File: src/rtl/multi_player_hp_ctrl.sv
// -----------------------------------------------------------------------------
// multi_player_hp_ctrl
//   Health / game-over controller for the tile-dodge game family. Keeps one HP
//   register and one ALIVE/INVULN/DEAD state machine per player, all advanced
//   on the 2 Hz game tick. A global RUN/OVER machine raises lose once every
//   player is dead.
//
// Ports
//   clk_2hz  in   game tick clock
//   rst      in   asynchronous, active-high reset
//   hit      in   [NUM_PLAYERS]      per-player collision level
//   heal     in   [NUM_PLAYERS]      per-player bonus-match level
//   revive   in   synchronous global restart request
//   hp       out  [NUM_PLAYERS*HP_BITS] packed HP, player i at [i*HP_BITS +: HP_BITS]
//   alive    out  [NUM_PLAYERS]      player not DEAD
//   invuln   out  [NUM_PLAYERS]      player in INVULN
//   dmg_evt  out  [NUM_PLAYERS]      one-tick pulse when a hit lowered HP
//   lose     out  global state is OVER
// -----------------------------------------------------------------------------
module multi_player_hp_ctrl #(
    parameter int NUM_PLAYERS = 2,
    parameter int HP_BITS     = 5,
    parameter int MODE        = 0,
    parameter int IFRAMES     = 2
) (
    input  logic                           clk_2hz,
    input  logic                           rst,
    input  logic [NUM_PLAYERS-1:0]         hit,
    input  logic [NUM_PLAYERS-1:0]         heal,
    input  logic                           revive,
    output logic [NUM_PLAYERS*HP_BITS-1:0] hp,
    output logic [NUM_PLAYERS-1:0]         alive,
    output logic [NUM_PLAYERS-1:0]         invuln,
    output logic [NUM_PLAYERS-1:0]         dmg_evt,
    output logic                           lose
);

    typedef enum logic [1:0] {P_ALIVE, P_INVULN, P_DEAD} pstate_t;
    typedef enum logic       {G_RUN, G_OVER}             gstate_t;

    localparam logic [HP_BITS-1:0] FULL = '1;
    localparam logic [3:0]         IFR  = 4'(IFRAMES);

    // Heal: computed one bit wider so any carry out of the top saturates to FULL.
    function automatic logic [HP_BITS-1:0] hp_heal(input logic [HP_BITS-1:0] h);
        logic [HP_BITS:0] w;
        if (MODE == 0) w = {h, 1'b1};
        else           w = {1'b0, h} + (HP_BITS+1)'(1);
        return w[HP_BITS] ? FULL : w[HP_BITS-1:0];
    endfunction

    // Hit: thermometer halves, binary decrements with a floor at zero.
    function automatic logic [HP_BITS-1:0] hp_hit(input logic [HP_BITS-1:0] h);
        if (MODE == 0)         return h >> 1;
        else if (h == '0)      return '0;
        else                   return h - HP_BITS'(1);
    endfunction

    pstate_t            ps_q  [NUM_PLAYERS];
    pstate_t            ps_d  [NUM_PLAYERS];
    logic [3:0]         cnt_q [NUM_PLAYERS];
    logic [3:0]         cnt_d [NUM_PLAYERS];
    logic [HP_BITS-1:0] hp_d  [NUM_PLAYERS];
    logic [NUM_PLAYERS-1:0] dmg_d;
    gstate_t            gs_q, gs_d;
    logic               all_dead;

    always_comb begin
        all_dead = 1'b1;
        dmg_d    = '0;
        for (int i = 0; i < NUM_PLAYERS; i++) begin
            logic [HP_BITS-1:0] cur, nh;
            cur      = hp[i*HP_BITS +: HP_BITS];
            nh       = '0;
            ps_d[i]  = ps_q[i];
            cnt_d[i] = cnt_q[i];
            hp_d[i]  = cur;
            if (revive) begin
                ps_d[i]  = P_ALIVE;
                cnt_d[i] = '0;
                hp_d[i]  = FULL;
            end else if (gs_q == G_OVER || ps_q[i] == P_DEAD) begin
                // frozen: game over or player already dead
            end else begin
                // The invulnerability window runs on time alone; heal does not touch it.
                if (ps_q[i] == P_INVULN) begin
                    if (cnt_q[i] <= 4'd1) begin
                        ps_d[i]  = P_ALIVE;
                        cnt_d[i] = '0;
                    end else begin
                        cnt_d[i] = cnt_q[i] - 4'd1;
                    end
                end
                if (heal[i]) begin
                    hp_d[i] = hp_heal(cur);
                end else if (hit[i] && ps_q[i] == P_ALIVE) begin
                    nh       = hp_hit(cur);
                    hp_d[i]  = nh;
                    dmg_d[i] = 1'b1;
                    if (nh == '0) begin
                        ps_d[i]  = P_DEAD;
                        cnt_d[i] = '0;
                    end else if (IFR != 4'd0) begin
                        ps_d[i]  = P_INVULN;
                        cnt_d[i] = IFR;
                    end
                end
            end
            if (ps_d[i] != P_DEAD) all_dead = 1'b0;
        end

        // OVER is entered on the same edge the last living player dies.
        if (revive)                          gs_d = G_RUN;
        else if (gs_q == G_OVER || all_dead) gs_d = G_OVER;
        else                                 gs_d = G_RUN;
    end

    always_ff @(posedge clk_2hz or posedge rst) begin
        if (rst) begin
            for (int i = 0; i < NUM_PLAYERS; i++) begin
                ps_q[i]                  <= P_ALIVE;
                cnt_q[i]                 <= '0;
                hp[i*HP_BITS +: HP_BITS] <= FULL;
            end
            gs_q    <= G_RUN;
            alive   <= '1;
            invuln  <= '0;
            dmg_evt <= '0;
            lose    <= 1'b0;
        end else begin
            for (int i = 0; i < NUM_PLAYERS; i++) begin
                ps_q[i]                  <= ps_d[i];
                cnt_q[i]                 <= cnt_d[i];
                hp[i*HP_BITS +: HP_BITS] <= hp_d[i];
                alive[i]                 <= (ps_d[i] != P_DEAD);
                invuln[i]                <= (ps_d[i] == P_INVULN);
            end
            gs_q    <= gs_d;
            dmg_evt <= dmg_d;
            lose    <= (gs_d == G_OVER);
        end
    end

endmodule
File: config.mk
export PLATFORM = asap7
export DESIGN_NAME = multi_player_hp_ctrl
export DESIGN_NICKNAME = d
export VERILOG_FILES = /design/src/rtl/multi_player_hp_ctrl.sv
export SDC_FILE = /design/constraint.sdc
export NUM_CORES = 1
export LEC_CHECK = 0
export BUFFER_PORTS_ARGS = -buffer_cell BUFx2_ASAP7_75t_R
export CORE_MARGIN = 2
export CORE_UTILIZATION = 35
export CORNER = TC
export DETAILED_ROUTE_END_ITERATION = 16
export HOLD_SLACK_MARGIN = 15.0
export PLACE_DENSITY = 0.61
export SYNTH_ARGS = -nofsm -noshare
export SYNTH_HDL_FRONTEND = slang
export SYNTH_SLANG_ARGS = --single-unit
File: constraint.sdc
# times in ps, capacitances in fF
create_clock -name clk_2hz -period 445 [get_ports clk_2hz]
set_input_delay 22.25 -clock clk_2hz [delete_from_list [all_inputs] [get_ports clk_2hz]]
set_output_delay 22.25 -clock clk_2hz [all_outputs]
set_load 5 [all_outputs]
==> results by group, run 1 <==
Outcome
  – Status: completed

Detailed routing
  – Routed WL: 441 microns
  – Wire per inst: 1.56 microns
  – Routed via count: 1676
  – Via density: 5.94
  – Residual DRC count: 0
  – First-pass detailed-route iteration total: 2
  – Initial DRC count: 42
  – Antenna viol nets, final: 0

Critical path
  – Crit path max-delay cell type: DFFASRHQNx1
  – WS Path Type: register to register
  – CP Capture Type: register
  – Most used cell, CP: AND3x1
  – Delay-heaviest family, CP: simple AND/OR/NAND/NOR gates
  – Crit-path max cell delay: 86 ps
  – CP required: approximately 480 ps
  – Crit path max fanout: 7
  – R2R Path End: gs_q
  – Crit path DAT: roughly 290 ps
  – Crit path cell chain: AND3x1, AND3x1, AO22x2, AND4x1, OA21x2
  – Number of buffer and inverter stages on the critical path: 0
  – CP Launch Type: register
  – RR Startpoint: ps_q[3]
  – R2R setup slack: between 150 and 200 ps
  – Cell count of the worst reg-to-reg path: 5

Clock network
  – Clock Pin Slew Worst Setup and Hold Paths: 29 ps
  – CTS buffer count: 5
  – Hold-fix buffers, CTS: 4
  – Worst skew pair latency: 50 ps
  – Clock root buffer: BUFx2
  – CTS Sinks: 29
  – Clock buffer depth: 2
  – CTS tree: built
  – H-Tree Depth: 2
  – Post-CTS sizing: 0
  – Setup bufs post-CTS: 0

Die
  – Core ar.: 62.6 sq um
  – Top-level I/O count: 24
  – Die span in y: 12.1 microns
  – Die area: 146 sq um
  – Rows: 29
  – Die Wd: 12.1 microns
  – Initial Utilization: 36.5%

Timing
  – Final setup fails: 0
  – Final setup skew: ~3.8 ps
  – Peak Freq: 3.84 GHz
  – Hold Fails Final Rpt: 0
  – Fin crit share: 58.5%
  – Final max-slew violation count: 0
  – Worst Tran Pin Value: 110 ps
  – TNS Setup: 0 ps
  – Unrepaired setup endpoints after global routing: no
  – Rel. slew slack: between 60% and 70%
  – Min Clock Period, post-route: 260 ps

Layout
  – # fillers: roughly 350
  – Share of layout cells above drive strength 1: ~28%
  – Final nets: 230
  – Non-filler cells, final: approximately 280
  – Diode count: 0
  – Area grow syn2layout: 23.8%

Power
  – Leakage: 0.0206 uW
  – Worst vdd ir: about 0.0014 V
  – Seq pwr share: between 40% and 50%
  – Clock share of power: 42.2%
  – Internal power: 103 uW
  – P_sw: 44.7 uW
  – P per Cell Area: around 5200 nW/um^2
  – Sw Ratio: 30.2%
  – Gate power share: 17.2%

Synth
  – Synth warnings: 1
  – Top_reg_cell synth: DFFASRHQNx1
  – Synth async-reset ratio: 100%
  – Library cells used by synthesis: 27
  – Register area share after synthesis: 48.2%
  – Synth Instances: approximately 160
  – Mean Syn Cell Area: roughly 0.14 sq um
  – Post-Syn Area: about 23 sq um
  – FF+latch count, synth: 29

Global routing
  – First-pass GRT wire length: 716 microns
  – Largest net degree at the start of global routing: 30
  – Vias in the first global route: 1435
  – GR Overflow Total: 0
  – Total global-route track usage: 3.73%

Placed design
  – Port-buffer cells: 23
  – GPL Wtd Cong: 0.529
  – Post-detail-place hpwl: 334 microns
  – # placed instances: 270

Worst hold path
  – Tightest Hold Check Type: input pin to asynchronous set/reset pin

Flow run
  – Max Cap Viol: 0
## cells in the mapped netlist (4+ instances only)
cell	n	area share (%)
NOR2x1	6	2.3
OR3x1	5	1.9
OA21x2	14	6.3
DFFASRHQNx1	29	48
AND4x1	4	1.8
AO21x1	12	4.6
NAND2x1	11	4.2
AND2x2	7	2.7
AOI21x1	8	4.1
AND3x1	7	2.7
AO32x1	6	3.1
INVx1	32	6.1
## stage by stage
step	setup slack, ps	utilization, %	hold slack [ps]	cell area (sq um)	power, uW
final	185	45.1	18.1	28.2	148
after global routing	178	45.1	19.8	28.2	153
after CTS	185	45.1	19.1	28.2	149
after detailed placement	190	43.2	58.0	27.0	86.9
after global placement	191	43.2	59.4	27.0	86.9
after floorplan	184	-	49.0	24.0	82.1
## worst register-to-register path, stage by stage (launching register included)
cell and delay [ps]:
DFFASRHQNx1 86, AND3x1 38, AND3x1 36, AO22x2 32, AND4x1 32, OA21x2 21
## layer usage
layer | GRT usage [%] | up-vias | wire length (microns) | share of wire [%]
M7 | 0 | - | 0 | 0
M6 | 0 | 0 | 0 | 0
M5 | 1.65 | 0 | 14 | 3.2
M4 | 1.10 | 17 | 43 | 9.8
M3 | 6.76 | 104 | 203 | 46
M2 | 8.76 | 908 | 180 | 41
M1 | - | 647 | - | -
## power groups by stage
stage                     sequential (uW)  clock, uW  combinational (uW)
after floorplan                      61.6          0                20.5
after global placement               62.0          0                24.8
after detailed placement             62.0          0                24.9
after CTS                            60.2       63.4                25.5
after global routing                 60.4       65.9                27.0
final                                60.2       62.4                25.5
## how the worst max path moves through the flow
stage	startpoint	endpoint	slack, ps	depth (start not counted)
detailed placement	ps_q[3]	gs_q	190	5
finish	ps_q[3]	gs_q	185	5
global route	ps_q[3]	gs_q	178	5
CTS	ps_q[3]	gs_q	185	5
floorplan	ps_q[3]	gs_q	184	7
global placement	gs_q	cnt_q[2]	191	5
## layout make-up
class	count	area (sq um)	area share, %
multi-input combinational	98	9.91	35.1
tie	29	1.27	4.49
timing repair buffer	28	2.06	7.28
clock buffer	8	0.919	3.25
tap	58	1.69	5.99
inverter	32	1.40	4.96
sequential	29	11.0	38.9
## registers in the layout (all words and copies together), names as in the netlist
name and count:
hp 10, alive 2, invuln 2, cnt_q 8, dmg_evt 2, gs_q 1, ps_q 4
## layout by cell type, fill, tap and decap left out, types with 3 or more instances in the layout
master / count
INVx1: 32
BUFx2: 32
DFFASRHQNx1: 29
TIEHIx1: 29
OA21x2: 14
AO21x1: 12
NAND2x1: 11
AOI21x1: 8
AND2x2: 7
AND3x1: 7
NOR2x1: 6
AO32x1: 6
OR3x1: 5
AND4x1: 4
AND5x1: 3
OAI21x1: 3
## cell families (layout without fill, tap and decap cells)
group | after synthesis | after routing | synth area share, %
AND/OR/NAND/NOR | 47 | 47 | 19.1
flip-flops | 29 | 29 | 48.2
XOR/XNOR | 1 | 1 | 0.703
buffers and inverters | 36 | 68 | 8.18
other | 1 | 29 | 0.192
AO/OA/AOI/OAI | 50 | 50 | 23.6
Power figures use the tool's default switching activity.
==> run 2, diff against run 1 <==
Settings changed: ABC_AREA set to 1, PLACE_DENSITY 0.61 to 0.6.
Clock period 445 ps to 264 ps, I/O delays scaled along.
==> run 2 against run 1 <==
Global-route usage about the same. Worst setup slack worse by 170 ps. Via count up 1.7%.
==> results by group, run 2 <==
Layout
  – Largest register FFs: 10 (unchanged)
  – Diode count: 0 (unchanged)
  – Final nets: 256 (was 230)
  – Final core occ: 45.9% (was 45.1%)
  – Share of layout cells above drive strength 1: 31.6% (was 27.7%)
  – Area grow syn2layout: 24.6% (was 23.8%)
  – Leading cell type in the layout, fill and taps excluded: BUFx2
  – Register name with the most flops: hp (unchanged)
  – Commonest non-fill, non-tap cells in the layout: BUFx2 (36), INVx1 (32), DFFASRHQNx1 (29), TIEHIx1 (29), NOR2x1 (21) (was INVx1 (32), BUFx2 (32), DFFASRHQNx1 (29), TIEHIx1 (29), OA21x2 (14))
  – Top flop regs: hp (10), cnt_q (8), ps_q (4) (unchanged)

Die
  – Die Wd: 12.5 microns (was 12.1 microns)
  – Rows: 30 (was 29)
  – Core ar.: 68.2 sq um (was 62.6 sq um)
  – Die area: 156 sq um (was 146 sq um)
  – Top-level I/O count: 24 (unchanged)
  – Initial Utilization: 36.9% (was 36.5%)
  – Die span in y: 12.5 microns (was 12.1 microns)

Timing
  – Peak Freq: 4.04 GHz (was 3.84 GHz)
  – Fin crit share: 93.8% (was 58.5%)
  – Worst Tran Pin Value: 99.8 ps (was 110 ps)
  – TNS Setup: 0 ps (unchanged)
  – Rel. slew slack: 68.8% (was 65.6%)
  – Hold Fails Final Rpt: 0 (unchanged)
  – Final max-slew violation count: 0 (unchanged)
  – Final setup skew: 5.04 ps (was 3.85 ps)
  – Min Clock Period, post-route: 248 ps (was 260 ps)
  – Unrepaired setup endpoints after global routing: no (unchanged)
  – Final setup fails: 0 (unchanged)

Global routing
  – Vias in the first global route: 1571 (was 1435)
  – Total global-route track usage: 3.73% (about the same)
  – Largest net degree at the start of global routing: 30 (unchanged)
  – First-pass GRT wire length: 737 microns (was 716 microns)
  – GR Overflow Total: 0 (unchanged)

Synth
  – Yosys top cell area share: 43.7% (was 48.2%)
  – Yosys top cell by area: DFFASRHQNx1 (unchanged)
  – Commonest cells post-synth: INVx1 (32), DFFASRHQNx1 (29), NOR2x1 (21) (was INVx1 (32), DFFASRHQNx1 (29), OA21x2 (14))
  – Post-synthesis xor/xnor area fraction: 3.19% (was 0.703%)
  – Largest family of logic cells by synthesized area: simple AND/OR/NAND/NOR gates (was compound AO/OA/AOI/OAI gates)
  – Ranking of synthesized cells by area: DFFASRHQNx1 (44%), NOR2x1 (7.3%), INVx1 (5.6%) (was DFFASRHQNx1 (48%), OA21x2 (6.3%), INVx1 (6.1%))
  – Post-Syn Area: 25.2 sq um (was 22.8 sq um)
  – Simple-gate share of the synthesized area: 24.3% (was 19.1%)
  – Register area share after synthesis: 43.7% (was 48.2%)
  – Synth async-reset ratio: 100% (unchanged)
  – Post-synthesis compound-gate area fraction: 19.5% (was 23.6%)
  – Top_reg_cell synth: DFFASRHQNx1 (unchanged)
  – Library cells used by synthesis: 29 (was 27)
  – Adder-Cell Fraction of Synth Area: 0% (unchanged)
  – Mean Syn Cell Area: 0.139 sq um (about the same)
  – Synth warnings: 1 (unchanged)
  – Most frequent cell after synthesis: INVx1 (unchanged)
  – FF+latch count, synth: 29 (unchanged)
  – Synth Instances: 181 (was 164)

Critical path
  – CP Capture Type: register (unchanged)
  – WS Path Type: register to register (unchanged)
  – Crit path DAT: 295 ps (was 294 ps)
  – CP required: 311 ps (was 479 ps)
  – Crit path max fanout: 3 (was 7)
  – Cell count of the worst reg-to-reg path: 9 (was 5)
  – CP Launch Type: register (unchanged)

Clock network
  – Clock buffer depth: 2 (unchanged)
  – Hold-fix buffers, CTS: 6 (was 4)
  – Setup bufs post-CTS: 0 (unchanged)
  – Worst skew pair latency: 51 ps (was 50 ps)
  – CTS Sinks: 29 (unchanged)
  – Clock Pin Slew Worst Setup and Hold Paths: 31 ps (was 29 ps)
  – CTS tree: built (unchanged)
  – H-Tree Depth: 2 (unchanged)
  – CTS buffer count: 5 (unchanged)
  – Clock root buffer: BUFx2 (unchanged)
  – Post-CTS sizing: 0 (unchanged)

Power
  – Leakage: 0.0219 uW (was 0.0206 uW)
  – Total Power: 282 uW (was 148 uW)
  – P per Cell Area: 8980 nW/um^2 (was 5240 nW/um^2)
  – Worst vdd ir: 0.00228 V (was 0.00143 V)

Worst hold path
  – Hold Path Depth: 5
  – Tightest Hold Check Type: input pin to register (was input pin to asynchronous set/reset pin)

Detailed routing
  – First-pass detailed-route iteration total: 3 (was 2)
  – Routed WL: 446 microns (was 441 microns)
  – Routed wl M3: 195 microns (was 203 microns)
  – Residual DRC count: 0 (unchanged)
  – Initial DRC count: 34 (was 42)
  – Wire per inst: 1.44 microns (was 1.56 microns)
  – WL M4: 42 microns (was 43 microns)
  – Antenna viol nets, final: 0 (unchanged)
  – Routed via count: 1704 (was 1676)
  – DRT M2 WL: 188 microns (was 180 microns)
  – Via density: 5.50 (was 5.94)

Flow run
  – Max Cap Viol: 0 (unchanged)

Placed design
  – Port-buffer cells: 23 (unchanged)
  – GPL Wtd Cong: 0.570 (was 0.529)
  – Post-detail-place hpwl: 341 microns (was 334 microns)

Outcome
  – Status: completed (unchanged)
## run 2: cell count changes after synthesis, moves of 3 or more
cell     delta
NOR2x1     +15
OA21x2     -13
NAND2x2     +7
AND3x1      -6
OAI21x1     +6
AND4x1      -4
XOR2x2      +4
AND2x2      +3
AND5x1      -3
NOR2x2      +3
OR3x1       -3
## run 2: cell type report
class	instances	area [sq um]
inverter	37	1.75
tie	29	1.27
tap	60	1.75
timing repair buffer	38	2.89
fill	377	36.9
sequential	29	11.0
multi-input combinational	109	11.8
clock buffer	8	0.846
## run 2: kinds of logic (layout without fill, tap and decap cells)
kind of cell,after synthesis,in the layout
other,1,29
flip-flops,29,29
buffers and inverters,42,83
XOR/XNOR,5,5
AND/OR/NAND/NOR,60,60
AO/OA/AOI/OAI,44,44
## run 2: power by group
| group | leakage, uW | internal, uW | switching (uW) | total (uW) |
|---|---|---|---|---|
| logic | 0.0160 | 27.8 | 42.9 | 70.7 |
| clock network | 0.00102 | 54.5 | 47.3 | 102 |
| registers | 0.00488 | 101 | 7.66 | 109 |
## run 2: worst paths after layout
check | start | to | slack [ps]
worst max-delay path | ps_q[2] | gs_q | 16
worst min-delay path | heal[0] | hp[3] | 26
worst max register to register | ps_q[2] | gs_q | 16
worst min register to register | cnt_q[7] | cnt_q[7] | 56
max in group asynchronous | rst | hp[8] | 180
min in group asynchronous | rst | ps_q[2] | 27
## run 2: routing by layer
| metal | share of wire (%) | global-route usage, % |
|---|---|---|
| M2 | 42 | 8.55 |
| M3 | 44 | 6.54 |
| M4 | 9.4 | 1.85 |
| M5 | 4.5 | 1.44 |
| M6 | 0 | 0 |
| M7 | 0 | 0 |
## run 2: critical path, stage by stage (launching register included)
cell	delay [ps]
DFFASRHQNx1	80
NAND2x2	26
NOR2x1	16
BUFx3	23
NAND2x2	15
NOR2x2	14
AOI21x1	25
NOR2x2	16
NAND2x1	16
AOI21x1	10
## run 2: stage by stage
step                area [sq um]  std cells  hold slack [ps]  setup WS, ps
finish                      31.3        310             25.5          16.3
global placement            30.0        295             55.3          19.9
global route                31.3        310             22.2          3.83
floorplan                   26.4        209             44.4          8.52
detailed placement          30.0        295             55.2          17.6
CTS                         31.3        309             15.4          15.0
==> run 3, diff against run 2 <==
Clock period 264 ps to 270 ps, I/O delays scaled along.
==> run 3 against run 2 <==
Global-route usage increased by 0.087 points. Worst hold slack got worse by 8.6 ps. First-iteration DRC count increased by 53%. Largest cell class unchanged. Largest power group unchanged.
==> results by group, run 3 (same netlist as run 2, synthesis figures left out) <==
Layout
  – Largest register FFs: 10 (unchanged)
  – Non-filler cells, final: 307 (was 310)
  – Diode count: 0 (unchanged)
  – Area grow syn2layout: 23.8% (was 24.6%)
  – Commonest non-fill, non-tap cells in the layout: BUFx2 (35), INVx1 (32), DFFASRHQNx1 (29), TIEHIx1 (29), NOR2x1 (21) (was BUFx2 (36), INVx1 (32), DFFASRHQNx1 (29), TIEHIx1 (29), NOR2x1 (21))
  – Top flop regs: hp (10), cnt_q (8), ps_q (4) (unchanged)
  – Final nets: 253 (was 256)
  – Share of layout cells above drive strength 1: 30.8% (was 31.6%)
  – Leading cell type in the layout, fill and taps excluded: BUFx2 (unchanged)
  – Register name with the most flops: hp (unchanged)

Critical path
  – CP Launch Type: register (unchanged)
  – Crit path DAT: 289 ps (was 295 ps)
  – Delay-heaviest family, CP: flip-flops (was simple AND/OR/NAND/NOR gates)
  – Number of buffer and inverter stages on the critical path: 2 (was 1)
  – WS Path Type: register to register (unchanged)
  – Cell count of the worst reg-to-reg path: 7 (was 9)
  – WP depth: 7 (was 9)
  – CP Capture Type: register (unchanged)
  – CP required: 305 ps (was 311 ps)
  – Crit-path max cell delay: 77 ps (was 80 ps)
  – R2R setup slack: 16 ps (about the same)
  – Crit path max-delay cell type: DFFASRHQNx1 (unchanged)
  – Crit path cell chain: INVx3, AOI21x1, NOR2x1, INVx2, NAND3x1, XOR2x2, AND2x2 (was NAND2x2, NOR2x1, BUFx3, NAND2x2, NOR2x2, AOI21x1, NOR2x2, NAND2x1, AOI21x1)
  – Crit path max fanout: 4 (was 3)

Clock network
  – Clock buffer depth: 2 (unchanged)
  – CTS tree: built (unchanged)
  – Clock Pin Slew Worst Setup and Hold Paths: 29 ps (was 31 ps)
  – Clock root buffer: BUFx2 (unchanged)
  – Setup bufs post-CTS: 0 (unchanged)
  – Post-CTS sizing: 0 (unchanged)
  – CTS Sinks: 29 (unchanged)
  – CTS buffer count: 5 (unchanged)
  – H-Tree Depth: 2 (unchanged)
  – Worst skew pair latency: 50 ps (was 51 ps)

Timing
  – Peak Freq: 3.93 GHz (was 4.04 GHz)
  – Min Clock Period, post-route: 254 ps (was 248 ps)
  – Rel. slew slack: 67.6% (was 68.8%)
  – Hold Fails Final Rpt: 0 (unchanged)
  – Worst Tran Pin Value: 104 ps (was 99.8 ps)
  – Final max-slew violation count: 0 (unchanged)
  – Unrepaired setup endpoints after global routing: no (unchanged)
  – Fin crit share: 94.1% (was 93.8%)
  – TNS Setup: 0 ps (unchanged)
  – Final setup skew: 4.33 ps (was 5.04 ps)
  – Final setup fails: 0 (unchanged)

Detailed routing
  – Antenna viol nets, final: 0 (unchanged)
  – Residual DRC count: 0 (unchanged)
  – Routed via count: 1666 (was 1704)
  – First-pass detailed-route iteration total: 4 (was 3)
  – Initial DRC count: 52 (was 34)
  – Wire per inst: 1.44 microns (about the same)
  – Routed WL: 442 microns (was 446 microns)
  – Via density: 5.43 (was 5.50)

Placed design
  – Port-buffer cells: 23 (unchanged)
  – # placed instances: 292 (was 295)
  – Post-detail-place hpwl: 341 microns (about the same)
  – GPL Wtd Cong: 0.565 (was 0.570)

Global routing
  – Vias in the first global route: 1583 (was 1571)
  – First-pass GRT wire length: 766 microns (was 737 microns)
  – Largest net degree at the start of global routing: 30 (unchanged)
  – GRT busiest layer: M2 (unchanged)
  – Total global-route track usage: 3.82% (was 3.73%)
  – GR Util M2: 8.86% (was 8.55%)
  – M3 Use GR: 6.87% (was 6.54%)
  – GR Util M4: 1.77% (was 1.85%)
  – GR Overflow Total: 0 (unchanged)

Power
  – Worst vdd ir: 0.00284 V (was 0.00228 V)
  – Leakage: 0.0216 uW (was 0.0219 uW)
  – P per Cell Area: 8960 nW/um^2 (was 8980 nW/um^2)

Worst hold path
  – Hold Path Depth: 3 (was 5)
  – Tightest Hold Check Type: input pin to register (unchanged)

Die
  – Top-level I/O count: 24 (unchanged)
  – Die area: 156 sq um (unchanged)
  – Die Wd: 12.5 microns (unchanged)
  – Core ar.: 68.2 sq um (unchanged)
  – Die span in y: 12.5 microns (unchanged)
  – Initial Utilization: 36.9% (unchanged)
  – Rows: 30 (unchanged)

Flow run
  – Max Cap Viol: 0 (unchanged)

Outcome
  – Status: completed (unchanged)
==> run 3: cell type report <==
class	count	area, sq um
Tap cell	60	1.75
Timing Repair Buffer	35	2.62
Inverter	37	1.75
Tie cell	29	1.27
Multi-Input combinational cell	109	11.8
Sequential cell	29	11.0
Fill cell	368	37.1
Clock buffer	8	0.919
==> run 3: per-layer routing <==
| metal | part of all wire (%) | routed length (microns) | up-vias |
|---|---|---|---|
| M1 | - | - | 671 |
| M3 | 46 | 205 | 62 |
| M6 | 0 | 0 | 0 |
| M7 | 0 | 0 | - |
| M4 | 7.2 | 32 | 16 |
| M2 | 42 | 187 | 917 |
| M5 | 3.8 | 17 | 0 |
==> run 3: per-stage QoR <==
stage	setup WS [ps]	total power (uW)	utilization [%]	area (sq um)	hold slack, ps
6_report	15.9	279	45.6	31.1	16.9
5_1_grt	5.34	290	45.6	31.1	16.6
4_1_cts	15.8	281	45.6	31.1	16.1
3_5_place_dp	16.8	177	43.5	29.7	55.6
3_3_place_gp	19.8	177	43.5	29.7	55.4
2_1_floorplan	14.5	164	-	26.4	44.7
==> run 3: report_power, final <==
part           switching, uW  total [uW]  internal [uW]
combinational           42.0        68.5           26.5
clock                   45.2         104           58.9
sequential              7.33         107           99.2
total                   94.5         279            185
==> run 3: tightest hold or removal path, delay by kind of cell <==
family | cells | cell delay, ps
buffers and inverters | 2 | 53
AO/OA/AOI/OAI | 1 | 16
==> run 3: timing repair <==
action,CTS,global route
hold endpoints to repair,37,0
endpoints found under the setup margin,0,0
hold buffers,7,0
==> run 3: path summary, 6_finish.rpt <==
path / start / end
hold reg to reg: cnt_q[7] / cnt_q[7]
setup / recovery: ps_q[3] / cnt_q[6]
setup reg to reg: ps_q[3] / cnt_q[6]
max in group asynchronous: rst / alive[1]
min in group asynchronous: rst / cnt_q[2]
hold / removal: revive / gs_q
